[config.mk]
export PLATFORM = asap7
export DESIGN_NAME = mem_port_arbiter_flat
export DESIGN_NICKNAME = d
export VERILOG_FILES = /design/src/rtl/mem_port_if.sv /design/src/rtl/mem_port_arbiter.sv /design/src/flat_wrapper.sv
export SDC_FILE = /design/constraint.sdc
export NUM_CORES = 1
export LEC_CHECK = 0
export ABC_AREA = 1
export BUFFER_PORTS_ARGS = -buffer_cell BUFx2_ASAP7_75t_R
export CAP_MARGIN = 20
export CORE_AREA = 1 1 38.4 38.6
export CORNER = BC
export CTS_CLUSTER_DIAMETER = 8
export CTS_CLUSTER_SIZE = 25
export DETAILED_ROUTE_END_ITERATION = 8
export DIE_AREA = 0 0 39.4 39.6
export PLACE_DENSITY_LB_ADDON = 0.05
export SLEW_MARGIN = 10
export SYNTH_ARGS = -nofsm -noshare
export SYNTH_HDL_FRONTEND = slang
export SYNTH_SLANG_ARGS = --single-unit
[constraint.sdc]
# times in ps, capacitances in fF
create_clock -name clk -period 2860 [get_ports clk]
set_clock_uncertainty 20 [all_clocks]
set_input_delay 143 -clock clk [delete_from_list [all_inputs] [get_ports clk]]
set_output_delay 143 -clock clk [all_outputs]
set_load 0.5 [all_outputs]
[src/rtl/mem_port_if.sv]
// Bundle of the L2 read port, the eviction-write-buffer drain port and the
// wishbone port towards physical memory.
//
// Handshakes: rd_req / wb_req are level requests held by the requester until
// the matching one-cycle rd_ack / wb_ack pulse. On the memory side, CYC/STB
// stay high for the whole transaction. The transaction ends in the cycle
// where mem_ack is high. rd_dat is valid while rd_ack is high.
//
// master: the arbiter (owns the memory port).
// slave : the environment (L2, EWB and physical memory).
interface mem_port_if #(
  parameter int ADDR_W = 27,
  parameter int DATA_W = 256
);
  logic              rd_req;
  logic [ADDR_W-1:0] rd_adr;
  logic [DATA_W-1:0] rd_dat;
  logic              rd_ack;
  logic              wb_req;
  logic [ADDR_W-1:0] wb_adr;
  logic [DATA_W-1:0] wb_dat;
  logic              wb_ack;
  logic              mem_cyc;
  logic              mem_stb;
  logic              mem_we;
  logic [ADDR_W-1:0] mem_adr;
  logic [DATA_W-1:0] mem_dat_m;
  logic [DATA_W/8-1:0] mem_sel;
  logic [DATA_W-1:0] mem_dat_s;
  logic              mem_ack;

  modport master (
    input  rd_req, rd_adr, wb_req, wb_adr, wb_dat, mem_dat_s, mem_ack,
    output rd_dat, rd_ack, wb_ack, mem_cyc, mem_stb, mem_we, mem_adr,
           mem_dat_m, mem_sel
  );

  modport slave (
    output rd_req, rd_adr, wb_req, wb_adr, wb_dat, mem_dat_s, mem_ack,
    input  rd_dat, rd_ack, wb_ack, mem_cyc, mem_stb, mem_we, mem_adr,
           mem_dat_m, mem_sel
  );
endinterface

[src/rtl/mem_port_arbiter.sv]
// Memory port arbiter: shares one wishbone port between L2 miss reads and
// eviction-write-buffer drains, one line transaction at a time. Reads are
// preferred. A waiting write is forced after WR_STARVE_MAX reads. A read
// that hits the buffered write line (RAW) is ordered behind the write.
// Optional macro MEMPORT_RAW_FWD_EN: a RAW read is served directly from
// wb_dat in a FWD state, with no memory access.
module mem_port_arbiter #(
  parameter int ADDR_W        = 27,
  parameter int DATA_W        = 256,
  parameter int WR_STARVE_MAX = 4
) (
  input  logic        clk,
  input  logic        rst,
  mem_port_if.master  bus,
  output logic [1:0]  state_dbg,
  output logic [7:0]  starve_dbg
);

  localparam logic [1:0] IDLE = 2'd0;
  localparam logic [1:0] RD   = 2'd1;
  localparam logic [1:0] WR   = 2'd2;
`ifdef MEMPORT_RAW_FWD_EN
  localparam logic [1:0] FWD  = 2'd3;
`endif
  localparam logic [7:0] STARVE_MAX = 8'(WR_STARVE_MAX);

  logic [1:0]        state, state_d;
  logic [7:0]        starve_cnt, starve_d;
  logic [ADDR_W-1:0] mem_adr_q;
  logic [DATA_W-1:0] mem_dat_m_q;
  logic [DATA_W-1:0] rd_dat_q;
  logic [DATA_W-1:0] rd_dat_c;
  logic              rd_ack_c;
  logic              busy;
  logic              raw;

  assign raw  = (bus.rd_adr == bus.wb_adr);
  assign busy = (state == RD) || (state == WR);

  // Grant decision in IDLE, completion tracking in RD/WR.
  always_comb begin
    state_d  = state;
    starve_d = starve_cnt;
    case (state)
      IDLE: begin
        if (bus.rd_req && bus.wb_req) begin
          if (raw) begin
`ifdef MEMPORT_RAW_FWD_EN
            state_d = FWD;
`else
            state_d  = WR;
            starve_d = 8'd0;
`endif
          end else if (starve_cnt < STARVE_MAX) begin
            state_d  = RD;
            starve_d = starve_cnt + 8'd1;
          end else begin
            state_d  = WR;
            starve_d = 8'd0;
          end
        end else if (bus.rd_req) begin
          state_d = RD;
        end else if (bus.wb_req) begin
          state_d  = WR;
          starve_d = 8'd0;
        end
      end
      RD, WR: begin
        if (bus.mem_ack) state_d = IDLE;
      end
      default: state_d = IDLE;
    endcase
  end

  // Read completion: data passes straight through in the ack cycle.
  always_comb begin
    rd_ack_c = 1'b0;
    rd_dat_c = rd_dat_q;
    if (state == RD && bus.mem_ack) begin
      rd_ack_c = 1'b1;
      rd_dat_c = bus.mem_dat_s;
    end
`ifdef MEMPORT_RAW_FWD_EN
    if (state == FWD) begin
      rd_ack_c = 1'b1;
      rd_dat_c = bus.wb_dat;
    end
`endif
  end

  // FSM, starvation counter, latched transaction and held read line.
  always_ff @(posedge clk or posedge rst) begin
    if (rst) begin
      state       <= IDLE;
      starve_cnt  <= 8'd0;
      mem_adr_q   <= '0;
      mem_dat_m_q <= '0;
      rd_dat_q    <= '0;
    end else begin
      state      <= state_d;
      starve_cnt <= starve_d;
      if (state == IDLE && state_d == RD) begin
        mem_adr_q <= bus.rd_adr;
      end
      if (state == IDLE && state_d == WR) begin
        mem_adr_q   <= bus.wb_adr;
        mem_dat_m_q <= bus.wb_dat;
      end
      if (rd_ack_c) begin
        rd_dat_q <= rd_dat_c;
      end
    end
  end

  assign bus.mem_cyc   = busy;
  assign bus.mem_stb   = busy;
  assign bus.mem_we    = (state == WR);
  assign bus.mem_adr   = mem_adr_q;
  assign bus.mem_dat_m = mem_dat_m_q;
  assign bus.mem_sel   = busy ? {(DATA_W/8){1'b1}} : {(DATA_W/8){1'b0}};
  assign bus.rd_ack    = rd_ack_c;
  assign bus.rd_dat    = rd_dat_c;
  assign bus.wb_ack    = (state == WR) && bus.mem_ack;

  assign state_dbg  = state;
  assign starve_dbg = starve_cnt;

endmodule

[src/flat_wrapper.sv]
// flat-port wrapper written by rule: the top's interface ports become plain ports
module mem_port_arbiter_flat 
#(
  parameter int ADDR_W        = 27,
  parameter int DATA_W        = 256,
  parameter int WR_STARVE_MAX = 4
)
  (clk, rst, state_dbg, starve_dbg, bus_rd_req, bus_rd_adr, bus_wb_req, bus_wb_adr, bus_wb_dat, bus_mem_dat_s, bus_mem_ack, bus_rd_dat, bus_rd_ack, bus_wb_ack, bus_mem_cyc, bus_mem_stb, bus_mem_we, bus_mem_adr, bus_mem_dat_m, bus_mem_sel);
  mem_port_if #(.ADDR_W(ADDR_W), .DATA_W(DATA_W)) bus_i ();
  input  logic clk;
  input  logic rst;
  output logic [1:0] state_dbg;
  output logic [7:0] starve_dbg;
  input wire logic [$bits(bus_i.rd_req)-1:0] bus_rd_req;
  input wire logic [$bits(bus_i.rd_adr)-1:0] bus_rd_adr;
  input wire logic [$bits(bus_i.wb_req)-1:0] bus_wb_req;
  input wire logic [$bits(bus_i.wb_adr)-1:0] bus_wb_adr;
  input wire logic [$bits(bus_i.wb_dat)-1:0] bus_wb_dat;
  input wire logic [$bits(bus_i.mem_dat_s)-1:0] bus_mem_dat_s;
  input wire logic [$bits(bus_i.mem_ack)-1:0] bus_mem_ack;
  output wire logic [$bits(bus_i.rd_dat)-1:0] bus_rd_dat;
  output wire logic [$bits(bus_i.rd_ack)-1:0] bus_rd_ack;
  output wire logic [$bits(bus_i.wb_ack)-1:0] bus_wb_ack;
  output wire logic [$bits(bus_i.mem_cyc)-1:0] bus_mem_cyc;
  output wire logic [$bits(bus_i.mem_stb)-1:0] bus_mem_stb;
  output wire logic [$bits(bus_i.mem_we)-1:0] bus_mem_we;
  output wire logic [$bits(bus_i.mem_adr)-1:0] bus_mem_adr;
  output wire logic [$bits(bus_i.mem_dat_m)-1:0] bus_mem_dat_m;
  output wire logic [$bits(bus_i.mem_sel)-1:0] bus_mem_sel;
  assign bus_i.rd_req = bus_rd_req;
  assign bus_i.rd_adr = bus_rd_adr;
  assign bus_i.wb_req = bus_wb_req;
  assign bus_i.wb_adr = bus_wb_adr;
  assign bus_i.wb_dat = bus_wb_dat;
  assign bus_i.mem_dat_s = bus_mem_dat_s;
  assign bus_i.mem_ack = bus_mem_ack;
  assign bus_rd_dat = bus_i.rd_dat;
  assign bus_rd_ack = bus_i.rd_ack;
  assign bus_wb_ack = bus_i.wb_ack;
  assign bus_mem_cyc = bus_i.mem_cyc;
  assign bus_mem_stb = bus_i.mem_stb;
  assign bus_mem_we = bus_i.mem_we;
  assign bus_mem_adr = bus_i.mem_adr;
  assign bus_mem_dat_m = bus_i.mem_dat_m;
  assign bus_mem_sel = bus_i.mem_sel;
  mem_port_arbiter #(.ADDR_W(ADDR_W), .DATA_W(DATA_W), .WR_STARVE_MAX(WR_STARVE_MAX)) u_core (.clk(clk), .rst(rst), .bus(bus_i), .state_dbg(state_dbg), .starve_dbg(starve_dbg));
endmodule
[asap7_excerpts/config.mk]
# From asap7/config.mk (excerpt)
# The design's config.mk overrides what is set with ?=.
export DONT_USE_CELLS          = *x1p*_ASAP7* *xp*_ASAP7*
export DONT_USE_CELLS          += SDF* ICG*
export MIN_ROUTING_LAYER       ?= M2
export MIN_CLK_ROUTING_LAYER   ?= M4
export MAX_ROUTING_LAYER       ?= M7
[asap7_excerpts/tech.lef]
# From asap7/lef/asap7_tech_1x_201209.lef (excerpt)
LAYER M1
  TYPE ROUTING ;
  DIRECTION VERTICAL ;
  PITCH 0.036 ;
  WIDTH 0.018 ;
END M1
LAYER M2
  TYPE ROUTING ;
  DIRECTION HORIZONTAL ;
  WIDTH 0.018 ;
  PITCH 0.045 0.036 ;
END M2
LAYER M3
  TYPE ROUTING ;
  DIRECTION VERTICAL ;
  PITCH 0.036 ;
  WIDTH 0.018 ;
END M3
LAYER M4
  TYPE ROUTING ;
  DIRECTION HORIZONTAL ;
  PITCH 0.048 ;
  WIDTH 0.024 ;
END M4
LAYER M5
  TYPE ROUTING ;
  DIRECTION VERTICAL ;
  PITCH 0.048 ;
  WIDTH 0.024 ;
END M5
LAYER M6
  TYPE ROUTING ;
  DIRECTION HORIZONTAL ;
  PITCH 0.064 ;
  WIDTH 0.032 ;
END M6
LAYER M7
  TYPE ROUTING ;
  DIRECTION VERTICAL ;
  PITCH 0.064 ;
  WIDTH 0.032 ;
  TYPE ROUTING ;
  DIRECTION VERTICAL ;
END M7
# From asap7/lef/asap7sc7p5t_28_R_1x_220121a.lef (excerpt)
SITE asap7sc7p5t
  CLASS CORE ;
  SIZE 0.054 BY 0.270 ;
END asap7sc7p5t
[asap7_excerpts/setRC.tcl]
# From asap7/setRC.tcl (excerpt)
# kohm/um and fF/um, for estimates until the routed wires are extracted.
set_layer_rc -layer M2 -resistance 4.62311E-02 -capacitance 1.84542E-01
set_layer_rc -layer M3 -resistance 3.63251E-02 -capacitance 1.53955E-01
set_layer_rc -layer M4 -resistance 2.03083E-02 -capacitance 1.89434E-01
set_layer_rc -layer M5 -resistance 1.93005E-02 -capacitance 1.71593E-01
set_layer_rc -layer M6 -resistance 1.18619E-02 -capacitance 1.76146E-01
set_layer_rc -layer M7 -resistance 1.25311E-02 -capacitance 1.47030E-01
set_wire_rc -signal -resistance 3.23151E-02 -capacitance 1.73323E-01
set_wire_rc -clock -resistance 5.13971E-02 -capacitance 1.44549E-01
[asap7_excerpts/cells.lib]
/* Excerpt of the cell library that the flow read, with its values unchanged. Cells: for some kinds
   of gate, the type with the most instances after synthesis of the first run. Some cells of the
   worst setup path after synthesis of the first run are included. Delay tables are given for some
   arcs of that path, cut to the rows and columns near its slews and loads. Further tables are
   examples, with their first few index points only. Units and nominal conditions, the same in each
   file, are given once. Everything else is left out. */
/* asap7/lib/NLDM/asap7sc7p5t_AO_RVT_FF_nldm_211120.lib.gz */
library (asap7sc7p5t_AO_RVT_FF_nldm_211120) {
  delay_model : table_lookup;
  capacitive_load_unit (1,ff);
  leakage_power_unit : "1pW";
  time_unit : "1ps";
  voltage_unit : "1V";
  input_threshold_pct_fall : 50;
  input_threshold_pct_rise : 50;
  nom_temperature : 0;
  nom_voltage : 0.77;
  output_threshold_pct_fall : 50;
  output_threshold_pct_rise : 50;
  slew_lower_threshold_pct_fall : 10;
  slew_lower_threshold_pct_rise : 10;
  slew_upper_threshold_pct_fall : 90;
  slew_upper_threshold_pct_rise : 90;
  operating_conditions (PVT_0P77V_0C) {
    process : 1;
    temperature : 0;
    voltage : 0.77;
  }
  lu_table_template (delay_template_7x7_x1) {
    variable_1 : input_net_transition;
    variable_2 : total_output_net_capacitance;
  }
  power_lut_template (power_template_7x7_x1) {
    variable_1 : input_transition_time;
    variable_2 : total_output_net_capacitance;
  }
  cell (AO21x1_ASAP7_75t_R) {
    area : 0.08748;
    leakage_power () {
      value : 82.0151;
    }
    pin (Y) {
      direction : output;
      function : "(A1 * A2) + (B)";
      max_capacitance : 46.08;
      timing () {
        related_pin : "A2";
        timing_sense : positive_unate;
        timing_type : combinational;
        cell_rise (delay_template_7x7_x1) {
          index_1 ("10, 20, 40, 80");
          index_2 ("0.72, 1.44, 2.88");
          values ( \
            "13.773, 16.0403, 20.1113", \
            "15.9433, 18.2661, 22.3658", \
            "18.6427, 20.9522, 25.113", \
            "22.2918, 24.644, 28.7704" \
          );
        }
      }
      internal_power () {
        related_pin : "B";
        when : "(!A1 * !A2)";
        rise_power (power_template_7x7_x1) {
          index_1 ("5, 10");
          index_2 ("0.72, 1.44");
          values ( \
            "0.124563, 0.130423", \
            "0.118582, 0.123404" \
          );
        }
      }
    }
    pin (A1) {
      direction : input;
      capacitance : 0.620008;
      rise_capacitance : 0.620008;
      fall_capacitance : 0.611597;
    }
    pin (A2) {
      direction : input;
      capacitance : 0.634173;
      rise_capacitance : 0.634173;
      fall_capacitance : 0.634001;
    }
    pin (B) {
      direction : input;
      capacitance : 0.634463;
      rise_capacitance : 0.626818;
      fall_capacitance : 0.634463;
    }
  }
}
/* asap7/lib/NLDM/asap7sc7p5t_INVBUF_RVT_FF_nldm_220122.lib.gz */
library (asap7sc7p5t_INVBUF_RVT_FF_nldm_211120) {
  lu_table_template (delay_template_7x7_x1) {
    variable_1 : input_net_transition;
    variable_2 : total_output_net_capacitance;
  }
  cell (BUFx2_ASAP7_75t_R) {
    area : 0.0729;
    pin (Y) {
      direction : output;
      function : "A";
      max_capacitance : 92.16;
      timing () {
        related_pin : "A";
        timing_sense : positive_unate;
        timing_type : combinational;
        cell_rise (delay_template_7x7_x1) {
          index_1 ("5, 10, 20, 40");
          index_2 ("1.44, 2.88, 5.76, 11.52, 23.04");
          values ( \
            "12.833, 15.1458, 19.2469, 27.0069, 42.2618", \
            "14.375, 16.6819, 20.7855, 28.5441, 43.7948", \
            "17.1077, 19.4002, 23.4934, 31.2509, 46.5124", \
            "20.8177, 23.184, 27.2907, 35.1222, 50.3904" \
          );
        }
      }
    }
    pin (A) {
      direction : input;
      capacitance : 0.577042;
      rise_capacitance : 0.577042;
      fall_capacitance : 0.576706;
    }
  }
  cell (INVx1_ASAP7_75t_R) {
    area : 0.04374;
    leakage_power () {
      value : 32.6162;
    }
    pin (Y) {
      direction : output;
      function : "!A";
      max_capacitance : 46.08;
    }
    pin (A) {
      direction : input;
      capacitance : 0.683716;
      rise_capacitance : 0.683678;
      fall_capacitance : 0.683716;
    }
  }
}
/* asap7/lib/NLDM/asap7sc7p5t_SIMPLE_RVT_FF_nldm_211120.lib.gz */
library (asap7sc7p5t_SIMPLE_RVT_FF_nldm_250407) {
  lu_table_template (delay_template_7x7) {
    variable_1 : input_net_transition;
    variable_2 : total_output_net_capacitance;
  }
  cell (AND3x1_ASAP7_75t_R) {
    area : 0.08748;
    pin (Y) {
      direction : output;
      function : "(A * B * C)";
      max_capacitance : 46.08;
      timing () {
        related_pin : "C";
        timing_sense : positive_unate;
        timing_type : combinational;
        cell_rise (delay_template_7x7) {
          index_1 ("5, 10");
          index_2 ("0.72, 1.44");
          values ( \
            "17.1344, 19.7394", \
            "17.804, 20.4043" \
          );
        }
      }
    }
    pin (A) {
      direction : input;
      capacitance : 0.653322;
      rise_capacitance : 0.652422;
      fall_capacitance : 0.653322;
    }
    pin (B) {
      direction : input;
      capacitance : 0.612447;
      rise_capacitance : 0.612447;
      fall_capacitance : 0.601276;
    }
    pin (C) {
      direction : input;
      capacitance : 0.645417;
      rise_capacitance : 0.645417;
      fall_capacitance : 0.633478;
    }
  }
  cell (NOR2x1_ASAP7_75t_R) {
    area : 0.08748;
    cell_leakage_power : 45.8729;
    leakage_power () {
      value : 45.8729;
    }
    pin (Y) {
      direction : output;
      function : "(!A * !B)";
      max_capacitance : 46.08;
    }
    pin (A) {
      direction : input;
      capacitance : 1.08944;
      rise_capacitance : 1.05275;
      fall_capacitance : 1.08944;
    }
    pin (B) {
      direction : input;
      capacitance : 1.10419;
      rise_capacitance : 1.10419;
      fall_capacitance : 1.10223;
    }
  }
}
/* asap7/lib/NLDM/asap7sc7p5t_SEQ_RVT_FF_nldm_220123.lib */
library (asap7sc7p5t_SEQ_RVT_FF_nldm_220123) {
  power_lut_template (passive_power_template_7x1) {
    variable_1 : input_transition_time;
  }
  cell (DFFASRHQNx1_ASAP7_75t_R) {
    area : 0.37908;
    leakage_power () {
      value : 190.671;
    }
    pin (QN) {
      direction : output;
      function : "IQN";
      max_capacitance : 46.08;
    }
    pin (CLK) {
      direction : input;
      capacitance : 0.503152;
      rise_capacitance : 0.503152;
      fall_capacitance : 0.502958;
      internal_power () {
        when : "(!D * !RESETN * !SETN * !QN)";
        rise_power (passive_power_template_7x1) {
          index_1 ("5, 10, 20");
          values ( \
            "0.3345, 0.32966, 0.324972" \
          );
        }
      }
    }
    pin (D) {
      direction : input;
      capacitance : 0.623429;
      rise_capacitance : 0.623429;
      fall_capacitance : 0.620511;
    }
    pin (RESETN) {
      direction : input;
      capacitance : 0.802909;
      rise_capacitance : 0.802909;
      fall_capacitance : 0.800303;
    }
    pin (SETN) {
      direction : input;
      capacitance : 1.16446;
      rise_capacitance : 1.16211;
      fall_capacitance : 1.16446;
    }
    ff (IQN,IQNN) {
      clear : "!SETN";
      clocked_on : "CLK";
      next_state : "!D";
      preset : "!RESETN";
    }
  }
}
# == Use of the excerpt's cells after synthesis of the first run ==
# synth_cell_usage
lib_cell,n,total_area_um2
AO21x1,771,67.447
NOR2x1,560,48.989
DFFASRHQNx1,544,206.220
INVx1,350,15.309
BUFx2,169,12.320
AND3x1,3,0.262
other types (16),214,25.850
all cells,2611,376.397

# == Worst setup path after synthesis of the first run, arc by arc ==
# No wires, ideal clock.
# synth_path_start
path_type,input to output
port_arrival_ps,143.0
# synth_arcs
lib_cell,arc,edges,input_transition_ps,load_cap_fF,arc_delay_ps,t_out_ps
AND3x1,C to Y,rise to rise,0.0,0.58,15.9,158.9
BUFx2,A to Y,rise to rise,8.8,2.31,15.4,174.3
BUFx2,A to Y,rise to rise,10.1,5.77,20.8,195.2
BUFx2,A to Y,rise to rise,20.0,10.51,29.9,225.1
BUFx2,A to Y,rise to rise,34.0,6.21,26.8,251.8
AO21x1,A2 to Y,rise to rise,21.8,0.50,15.5,267.3
# synth_capture
t_arrival_ps,267.3
required_time_ps,2697.0
path_slack_ps,2429.7

==> results.ini, run 1 <==
[logic_synthesis]
main_combinational_cell_family_by_area_after_synthesis = compound AO/OA/AOI/OAI gates
synthAdderAreaFrac_pct = 0
post_synth_and_or_nand_nor_area_fraction_pct = 15.6
synth_compound_area_share_pct = 19.8
synthesis.instances = 2611
synth_xor_xnor_area_share_pct = 1.70
synth.yosys.seq_area_share_pct = 54.8
ys_warn_count = 1
cell_variety_after_synth = 22
netlist_area_um2 = 376
avgSynthCellArea_um2 = 0.144
ys_ff_latch = 544

[setup_path]
timing.critical_path.arrival_ps = 752
end_kind = flop
critical_path.top_delay_family = buffers and inverters
worst-path-buf-inv = 8
critical_path.slowest_cell = NOR2x2_ASAP7_75t_R
crit_required_ps = 2901
worst_setup_path_start_kind = input port
critical_path_class = input port to flop
cp_common_cell = BUFx6f_ASAP7_75t_R
setup_slack_of_the_worst_register_to_register_path_ps = 2166
crit_chain = BUFx2 -> AND3x1 -> BUFx3 -> INVx1 -> BUFx3 -> NOR2x2 -> BUFx6f -> BUFx16f -> BUFx6f -> BUFx6f -> NOR2x1 -> AO21x1
crit_path_max_fanout = 107
slowest_stage_delay_cp_ps = 74

[route]
drt_pre_antenna_iters = 4
antenna_left = 0
drc_errors = 0
drt_wl_total_um = 13900
post_drt_wl_per_cell_um = 3.04
detail_route.vias_per_cell = 6.38
detailedRoute.firstIterationViolations = 708
vias = 29249

[grt]
grt_pass1_vias = 26511
grt_start_max_net_pins = 134
global_route_wire_length_before_repair_um = 18900
grtUsageTotal_pct = 10.3
grt_remaining_overflow = 0

[clock_network]
post_cts.repair.setup_buffers = 0
clk-insertion-delay-late_ps = 81
clockBufferDepth = 3
tritoncts = done
cts_root_buf = BUFx8_ASAP7_75t_R
post_cts.resized_instances = 0
clock_pin_slew_of_the_registers_on_the_worst_case_setup_and_hold_paths_ps = 12
htree_num_levels = 2
cts_hold_buffers = 0
clock_sink_count = 544
cts_bufs_inserted = 54

[die]
floorplan.die_area_mm2 = 0.00156
chipHeight_um = 39.6
placement_rows = 138
io_pins = 1157
core_area_mm2 = 0.00139
start_util_pct = 27.0
chipWidth_um = 39.4

[pwr]
leakage_nw = 229
power.density_cell_area_mw_per_mm2 = 3270
worst_ir_drop_vdd_mv = 0.835
totalPowerFinal_mw = 1.66

[layout]
fill_cells = 7423
finish.net_count = 4766
final_area_um2 = 508
multi_input_comb_area_um2 = 140
final_core_util_pct = 36.5
diodes = 0
layout-drive-gt1-share_pct = 31.3
flow.area_growth_from_synthesis_pct = 35.0
layoutNonFillerInstCount = 4585
regArea_um2 = 206

[place]
gp_congestion = 0.601
placedCellCount = 4480
placement.setup.worst_slack_ps = 2151
port_buffers = 1151
detail_placement_hpwl_um = 11200
post_dp_cell_area_um2 = 482

[run]
drv_cap = 0

[timing]
min_period_over_period_pct = 24.8
hold-worst-slack_ps = 27.8
setup_viol = 0
fmax_mhz = 1410
setup_tns_ps = 0
hold_viol_final = 0
slew_headroom_pct = -2.65
finalWorstSetupSlack_ps = 2149
rsz_0062_raised_after_global_routing = no
maxSlewViolCount = 26
timing.final.crit_period_ps = 711
worst_pin_slew_ps = 328

[run_status]
status = finished, violations left
failed_checks = max-slew violations

[min_path]
holdCritPathClass = flop to flop

-- where the power goes --
part / switching, mW / leakage [nW] / total, mW / internal (mW)
logic: 0.348 / 145 / 0.749 / 0.400
registers: 0.0855 / 62.7 / 0.576 / 0.491
clock network: 0.142 / 21.7 / 0.337 / 0.196
total: 0.576 / 229 / 1.66 / 1.09
-- path summary, 6_finish.rpt --
kind	startpoint	end	cells past startpoint
setup / recovery	bus_wb_req	u_core.bus.mem_dat_m[31]	12
hold / removal	u_core.bus.mem_adr[25]	u_core.bus.mem_adr[25]	3
setup reg to reg	u_core.state_dbg[0]	u_core.bus.mem_dat_m[31]	11
hold reg to reg	u_core.bus.mem_adr[25]	u_core.bus.mem_adr[25]	3
max in group asynchronous	rst	u_core.rd_dat_q[230]	5
min in group asynchronous	rst	u_core.bus.mem_dat_m[137]	2
-- logic make-up (layout without fill, tap and decap cells) --
| kind of cell | after synthesis | count (layout) |
|---|---|---|
| DFF | 544 | 544 |
| AOI/OAI and AO/OA | 831 | 831 |
| buffers and inverters | 548 | 1629 |
| and+or+nand+nor | 646 | 646 |
| other | 2 | 549 |
| xor gates and xnor gates | 40 | 40 |
-- sequential cells by signal (all words and copies together), names as in the netlist --
register,flops
u_core.bus.mem_dat_m,256
u_core.rd_dat_q,256
u_core.starve_dbg,3
u_core.state_dbg,2
u_core.bus.mem_adr,27
-- synthesized netlist by cell type --
| library cell | number | area (um^2) |
|---|---|---|
| NAND3x1_ASAP7_75t_R | 29 | 4.65 |
| BUFx3_ASAP7_75t_R | 16 | 1.40 |
| AO32x1_ASAP7_75t_R | 1 | 0.117 |
| DFFASRHQNx1_ASAP7_75t_R | 544 | 206 |
| NOR2x2_ASAP7_75t_R | 1 | 0.146 |
| AND3x1_ASAP7_75t_R | 3 | 0.262 |
| BUFx5_ASAP7_75t_R | 1 | 0.117 |
| NAND2x1_ASAP7_75t_R | 49 | 4.29 |
| BUFx2_ASAP7_75t_R | 169 | 12.3 |
| NOR2x1_ASAP7_75t_R | 560 | 49.0 |
| TIELOx1_ASAP7_75t_R | 1 | 0.0437 |
| AND2x2_ASAP7_75t_R | 3 | 0.262 |
| OA211x2_ASAP7_75t_R | 1 | 0.117 |
| INVx1_ASAP7_75t_R | 350 | 15.3 |
| OR2x2_ASAP7_75t_R | 1 | 0.0875 |
| BUFx4f_ASAP7_75t_R | 12 | 1.40 |
| AO21x1_ASAP7_75t_R | 771 | 67.4 |
| AOI21x1_ASAP7_75t_R | 29 | 3.38 |
| XOR2x2_ASAP7_75t_R | 13 | 2.08 |
| TIEHIx1_ASAP7_75t_R | 1 | 0.0437 |
| XNOR2x2_ASAP7_75t_R | 27 | 4.33 |
| OAI21x1_ASAP7_75t_R | 29 | 3.38 |
-- layout make-up --
class	instances	share of cell area (%)
flip-flops and latches	544	40.6
multi-input cells	1517	27.5
repair buffers	1179	17.4
tie cells	549	4.73
clock buffers	66	3.70
inverters	350	3.02
well taps	346	1.99
clock inverters	34	1.12
-- layer usage --
layer	wire length (um)	track usage, %	vias up
M1	-	-	10810
M2	4550	19.3	15761
M3	5530	17.4	1894
M4	2280	8.69	774
M5	1580	6.75	10
M6	1	0	0
M7	0	0	-
-- layout by cell type, fill, tap and decap left out, drive strengths merged --
master     netlist  routed
AND2             3       3
XNOR2           27      27
TIELO            1       5
XOR2            13      13
OA211            1       1
NOR2           561     561
TIEHI            1     544
DFFASRHQN      544     544
BUF            198    1245
AOI21           29      29
NAND3           29      29
NAND2           49      49
AO21           771     771
OAI21           29      29
AND3             3       3
INV            350     374
AO32             1       1
CKINVDC          0      10
OR2              1       1
-- tightest hold or removal path: stages, from the launching register on --
cell and delay, ps:
DFFASRHQNx1_ASAP7_75t_R 38, INVx1_ASAP7_75t_R 8, NOR2x1_ASAP7_75t_R 8, AOI21x1_ASAP7_75t_R 6
No activity file was read; power rests on OpenSTA's default activity.
==> run 2, diff against run 1 <==
Settings changed: CORE_AREA 1 1 38.4 38.6 to 1 1 38.5 38.7, DIE_AREA 0 0 39.4 39.6 to 0 0 39.5 39.7.
Clock period 2860 ps to 615 ps, I/O delays scaled along.
==> run 2 against run 1 <==
Compared with the run above:
- the flow finishes with violations (negative hold slack)
- largest cell class is now buffers
- power grew to 5.3 times the previous value
- largest power group unchanged
- clock power grew to 4.7 times the previous value
- highest routed layer unchanged
- first-iteration DRC count shrank 10%
- global-route usage grew 0.22 points
==> results.ini, run 2 (same netlist as run 1, synthesis figures left out) <==
[timing]
hold-worst-slack_ps = -23.6  ; -51.4 ps
min_period_over_period_pct = 74.6
hold_viol_final = 436  ; +436
setup_viol = 0  ; unchanged
worst_pin_slew_ps = 226  ; -103 ps
timing.final.crit_period_ps = 459
rsz_0062_raised_after_global_routing = no
slew_headroom_pct = 29.5  ; +32 points
maxSlewViolCount = 0  ; -100%
fmax_mhz = 2180
setup_tns_ps = 0  ; unchanged

[clock_network]
cts_root_buf = BUFx8_ASAP7_75t_R
clk-insertion-delay-late_ps = 83  ; +2 ps
clock_sink_count = 544  ; unchanged
cts_bufs_inserted = 54  ; unchanged
tritoncts = done
htree_num_levels = 2  ; unchanged
clock_pin_slew_of_the_registers_on_the_worst_case_setup_and_hold_paths_ps = 13  ; about the same
clockBufferDepth = 3  ; unchanged
post_cts.resized_instances = 0  ; unchanged

[setup_path]
end_kind = output port
crit_required_ps = 564  ; -2337 ps
rr_endpoint = u_core.bus.mem_dat_m[68]
setup_slack_of_the_worst_register_to_register_path_ps = 188  ; -1978 ps
rr_worst_depth = 8  ; -3
timing.critical_path.arrival_ps = 408  ; -344 ps
crit_chain = INVx1 -> AND3x4 -> BUFx3 -> NOR2x1 -> AO21x1 -> BUFx2
crit_path_max_fanout = 82  ; -23%
crit-reg2reg-launch = u_core.state_dbg[0]
critical_path.slowest_cell = BUFx3_ASAP7_75t_R
slowest_stage_delay_cp_ps = 58  ; -16 ps
critical_path_class = flop to output port
worst_setup_path_start_kind = flop
worst-path-buf-inv = 3  ; -5
critical_path.top_delay_family = buffers and inverters

[die]
io_pins = 1157  ; unchanged
core_area_mm2 = 0.00140  ; +0.87%
start_util_pct = 26.8  ; -0.23 points
floorplan.die_area_mm2 = 0.00157  ; +0.51%
chipWidth_um = 39.5  ; +0.25%
placement_rows = 139  ; +0.72%
chipHeight_um = 39.7  ; +0.25%

[route]
detail_route.vias_per_cell = 5.82  ; -8.8%
antenna_left = 0  ; unchanged
vias = 38589  ; +32%
drt_pre_antenna_iters = 4  ; unchanged
drt_wl_total_um = 15000  ; +7.6%
drc_errors = 0  ; unchanged
post_drt_wl_per_cell_um = 2.26  ; -26%
detailedRoute.firstIterationViolations = 635  ; -10%

[pwr]
clock_power_share_pct = 18.1  ; -2.2 points
leakage_nw = 319  ; +39%
power.density_cell_area_mw_per_mm2 = 13300  ; +310%
pwr-share-seq_pct = 30.7  ; -4.0 points
power.internal_mw = 5.84  ; +440%
net-switching-power_mw = 2.92  ; +410%
worst_ir_drop_vdd_mv = 4.72  ; +470%
sw_frac_of_total_pct = 33.4  ; -1.2 points
share_of_total_power_in_combinational_logic_pct = 51.2  ; +6.2 points

[grt]
grtUsageTotal_pct = 10.6  ; +0.22 points
grt_start_max_net_pins = 123  ; -8.2%
grt_remaining_overflow = 0  ; unchanged
global_route_wire_length_before_repair_um = 19900  ; +5.6%
grt_pass1_vias = 30795  ; +16%

[min_path]
holdCritPathClass = input port to flop
worst_hold_path.endpoint = u_core.bus.mem_dat_m[139]
timing.hold.worst_path_depth = 5  ; +2
timing.hold.worst.start = bus_wb_dat[139]

[place]
gp_congestion = 0.589  ; -1.9%
port_buffers = 1151  ; unchanged
detail_placement_hpwl_um = 11100  ; -0.65%

[layout]
flow.area_growth_from_synthesis_pct = 74.6
layout-drive-gt1-share_pct = 53.7  ; +22 points
final_core_util_pct = 46.8  ; +10 points
diodes = 0  ; unchanged
layout_commonest_cell = BUFx2_ASAP7_75t_R
layout.cells.most_common_list = 3,180 x BUFx2_ASAP7_75t_R, 771 x AO21x1_ASAP7_75t_R, 560 x NOR2x1_ASAP7_75t_R
finish.net_count = 6815  ; +43%

[run]
drv_cap = 0  ; unchanged

[run_status]
failed_checks = negative hold slack
status = finished, violations left

[run 2: changes by cell type in the layout (fill, tap and decap cells not counted), moves of 2 or more]
cell / previous run / this run
BUFx2_ASAP7_75t_R: 1153 / 3180
BUFx3_ASAP7_75t_R: 12 / 31
BUFx6f_ASAP7_75t_R: 11 / 15
CKINVDCx6p67_ASAP7_75t_R: 5 / 1
BUFx12_ASAP7_75t_R: 3 / 6
INVx5_ASAP7_75t_R: 11 / 8
BUFx16f_ASAP7_75t_R: 55 / 53
CKINVDCx12_ASAP7_75t_R: 0 / 2
INVx4_ASAP7_75t_R: 6 / 8
[run 2: worst max path at each step]
| stage | from | end | slack, ps | cells past startpoint |
|---|---|---|---|---|
| 2_1_floorplan | rst | u_core.bus.mem_adr[0] | 42 | 1 |
| 5_1_grt | u_core.state_dbg[0] | bus_rd_dat[157] | 134 | 6 |
| 4_1_cts | u_core.state_dbg[0] | bus_rd_dat[159] | 163 | 6 |
| 3_3_place_gp | u_core.state_dbg[1] | u_core.bus.mem_dat_m[77] | 241 | 7 |
| 6_report | u_core.state_dbg[0] | bus_rd_dat[157] | 156 | 6 |
| 3_5_place_dp | u_core.state_dbg[0] | u_core.bus.mem_dat_m[24] | 230 | 7 |
[run 2: power groups by stage]
stage | registers (mW) | clock network, mW | logic, mW
global route | 2.72 | 1.65 | 4.73
CTS | 2.69 | 1.60 | 4.02
detailed placement | 2.71 | 0 | 3.49
global placement | 2.72 | 0 | 3.48
finish | 2.69 | 1.58 | 4.49
floorplan | 2.69 | 0 | 2.23
[run 2: metrics by stage]
stage / cell area (um^2) / hold slack, ps / setup WS, ps / power [mW] / cells
2_1_floorplan: 400 / 13.7 / 42.2 / 4.92 / 3158
3_3_place_gp: 484 / 25.5 / 241 / 6.20 / 4505
3_5_place_dp: 484 / 25.6 / 230 / 6.20 / 4505
4_1_cts: 575 / -66.6 / 163 / 8.31 / 5524
5_1_grt: 657 / -30.4 / 134 / 9.11 / 6634
6_report: 657 / -23.6 / 156 / 8.76 / 6634
[run 2: layer usage]
layer  global-route usage (%)  wire length (um)
M5                       5.34              1010
M3                       17.4              6290
M6                          0                 7
M4                       7.62              2080
M2                       22.7              5600
M7                          0                 0
[run 2: final cells by class]
class                   count  area [um^2]
flip-flops and latches    544          206
multi-input cells        1517          140
inverters                 350         15.4
tie cells                 549         24.0
repair buffers           3228          238
clock buffers              68         19.4
well taps                 348         10.1
clock inverters            30         4.67
fillers                  8253          747
[run 2: what timing repair did]
action	CTS	global route
hold buffers	921	1107
setup buffers	0	0
endpoints found under the setup margin	0	0
endpoints found under the hold margin	658	645
[run 2: tightest hold or removal path, stage by stage]
cell and delay, ps:
BUFx2_ASAP7_75t_R 11, BUFx2_ASAP7_75t_R 12, BUFx2_ASAP7_75t_R 12, AO21x1_ASAP7_75t_R 14, BUFx2_ASAP7_75t_R 13
==> run 3, diff against run 2 <==
Settings changed: CORE_AREA 1 1 38.5 38.7 to 1 1 38.8 39, DIE_AREA 0 0 39.5 39.7 to 0 0 39.8 40.
Clock period 615 ps to 450 ps, I/O delays scaled along.
==> run 3 against run 2 <==
Compared with the run above:
- the run still ends with negative hold slack unresolved
- design area up 0.62%
- routed wire length rose by 3.9%
- non-clock buffer count increased by 21
- flip-flop and latch count unchanged
- critical endpoint is now bus_rd_dat[154]
==> results.ini, run 3 (same netlist as run 1, synthesis figures left out) <==
[die]
chipWidth_um = 39.8  ; +0.76%
floorplan.die_area_mm2 = 0.00159  ; +1.5%
io_pins = 1157  ; unchanged
placement_rows = 140  ; +0.72%
chipHeight_um = 40  ; +0.76%
start_util_pct = 26.4  ; -0.42 points
core_area_mm2 = 0.00143  ; +1.6%

[grt]
global_route.peak_usage_layer = M2
grt_util_m2_pct = 21.8  ; -0.87 points
groute.layer.m3.usage_pct = 19.1  ; +1.7 points
grt_m4_usage_pct = 8.57  ; +0.95 points
global_route_wire_length_before_repair_um = 20600  ; +3.5%
grt_start_max_net_pins = 107  ; -13%
grt_remaining_overflow = 0  ; unchanged
grt_pass1_vias = 30893  ; +0.32%
grtUsageTotal_pct = 10.9  ; +0.33 points

[min_path]
holdCritPathClass = input port to flop
timing.hold.worst_path_depth = 5  ; unchanged

[setup_path]
critical_path_class = flop to output port
crit_path_max_fanout = 39  ; -52%
worst_setup_path_start_kind = flop
timing.critical_path.arrival_ps = 358  ; -50 ps
end_kind = output port
crit_required_ps = 408  ; -157 ps
rr_worst_depth = 7  ; -1

[route]
detailedRoute.firstIterationViolations = 674  ; +6.1%
post_drt_wl_per_cell_um = 2.34  ; +3.5%
drt_pre_antenna_iters = 4  ; unchanged
vias = 38654  ; +0.17%
drt_wl_total_um = 15600  ; +3.9%
antenna_left = 0  ; unchanged
drc_errors = 0  ; unchanged
detail_route.vias_per_cell = 5.80  ; -0.25%

[timing]
min_period_over_period_pct = 89.1
worst_pin_slew_ps = 274  ; +48.1 ps
slew_headroom_pct = 14.5  ; -15 points
fmax_mhz = 2500
maxSlewViolCount = 0  ; unchanged
rsz_0062_raised_after_global_routing = no
hold-worst-slack_ps = -36.9  ; -13.4 ps
hold_viol_final = 461  ; +5.7%
setup_tns_ps = 0  ; unchanged
timing.final.crit_period_ps = 401
setup_viol = 0  ; unchanged

[layout]
layout_commonest_cell = BUFx2_ASAP7_75t_R
finish.net_count = 6839  ; +0.35%
layout-drive-gt1-share_pct = 53.9  ; +0.18 points
final_core_util_pct = 46.3  ; -0.45 points
flow.area_growth_from_synthesis_pct = 75.7
layout.cells.most_common_list = 3,197 x BUFx2_ASAP7_75t_R, 771 x AO21x1_ASAP7_75t_R, 560 x NOR2x1_ASAP7_75t_R
diodes = 0  ; unchanged
fill_cells = 8206  ; -0.57%

[place]
detail_placement_hpwl_um = 11800  ; +6.3%
gp_congestion = 0.615  ; +4.4%
port_buffers = 1151  ; unchanged

[clock_network]
tritoncts = done
cts_bufs_inserted = 57  ; +5.6%
cts_root_buf = BUFx8_ASAP7_75t_R
clock_pin_slew_of_the_registers_on_the_worst_case_setup_and_hold_paths_ps = 12  ; -2 ps
htree_num_levels = 2  ; unchanged
clk-insertion-delay-late_ps = 83  ; about the same
clock_sink_count = 544  ; unchanged
clockBufferDepth = 3  ; unchanged

[run_status]
failed_checks = negative hold slack
status = finished, violations left

[pwr]
leakage_nw = 322  ; +1.0%
power.density_cell_area_mw_per_mm2 = 18400  ; +38%
totalPowerFinal_mw = 12.1  ; +39%
worst_ir_drop_vdd_mv = 7.33  ; +55%

[run]
drv_cap = 0  ; unchanged

run 3: timing repair:
item	4_1_cts	5_1_grt
hold buffers	926	1113
resized for setup	0	0
endpoints found under the hold margin	1087	544
setup buffers	0	0
run 3: critical path: stages (launching register included):
cell,delay (ps)
DFFASRHQNx1_ASAP7_75t_R,58
INVx1_ASAP7_75t_R,23
AND3x4_ASAP7_75t_R,40
BUFx6f_ASAP7_75t_R,34
BUFx6f_ASAP7_75t_R,26
NOR2x1_ASAP7_75t_R,18
AO21x1_ASAP7_75t_R,19
BUFx2_ASAP7_75t_R,14
run 3: final timing paths:
kind,start,endpoint,slack [ps]
worst max register to register,u_core.state_dbg[0],u_core.rd_dat_q[154],146
worst min register to register,u_core.starve_dbg[0],u_core.starve_dbg[0],32
max in group asynchronous,rst,u_core.bus.mem_dat_m[216],238
min in group asynchronous,rst,u_core.rd_dat_q[239],2
worst min-delay path,bus_wb_dat[89],u_core.bus.mem_dat_m[89],-37
worst max-delay path,u_core.state_dbg[0],bus_rd_dat[154],49
run 3: area by class of cell:
type | count | area [um^2] | share of cell area (%)
clock inverter | 25 | 5.32 | 0.805
sequential | 544 | 206 | 31.2
clock buffer | 77 | 20.8 | 3.15
tap | 351 | 10.2 | 1.55
tie | 549 | 24.0 | 3.63
timing repair buffer | 3249 | 240 | 36.2
multi-input combinational | 1517 | 140 | 21.1
inverter | 350 | 15.5 | 2.34
run 3: stage by stage:
step | cells | worst slack [ps] | area [um^2]
final | 6662 | 49.2 | 661
after global routing | 6662 | 30.5 | 661
after CTS | 5547 | 47.3 | 579
after detailed placement | 4519 | 134 | 486
after global placement | 4519 | 137 | 486
after floorplan | 3158 | 62.9 | 400
run 3: per-layer routing:
layer / vias to the layer above / routed length, um
M7: - / 1
M6: 2 / 1
M5: 18 / 939
M4: 689 / 2440
M3: 2375 / 6850
M2: 20615 / 5360
M1: 14955 / -
run 3: report_power, final:
| part | internal, mW | switching (mW) |
|---|---|---|
| Sequential | 3.12 | 0.554 |
| Clock | 1.37 | 0.906 |
| Combinational | 3.58 | 2.61 |
| Total | 8.07 | 4.07 |
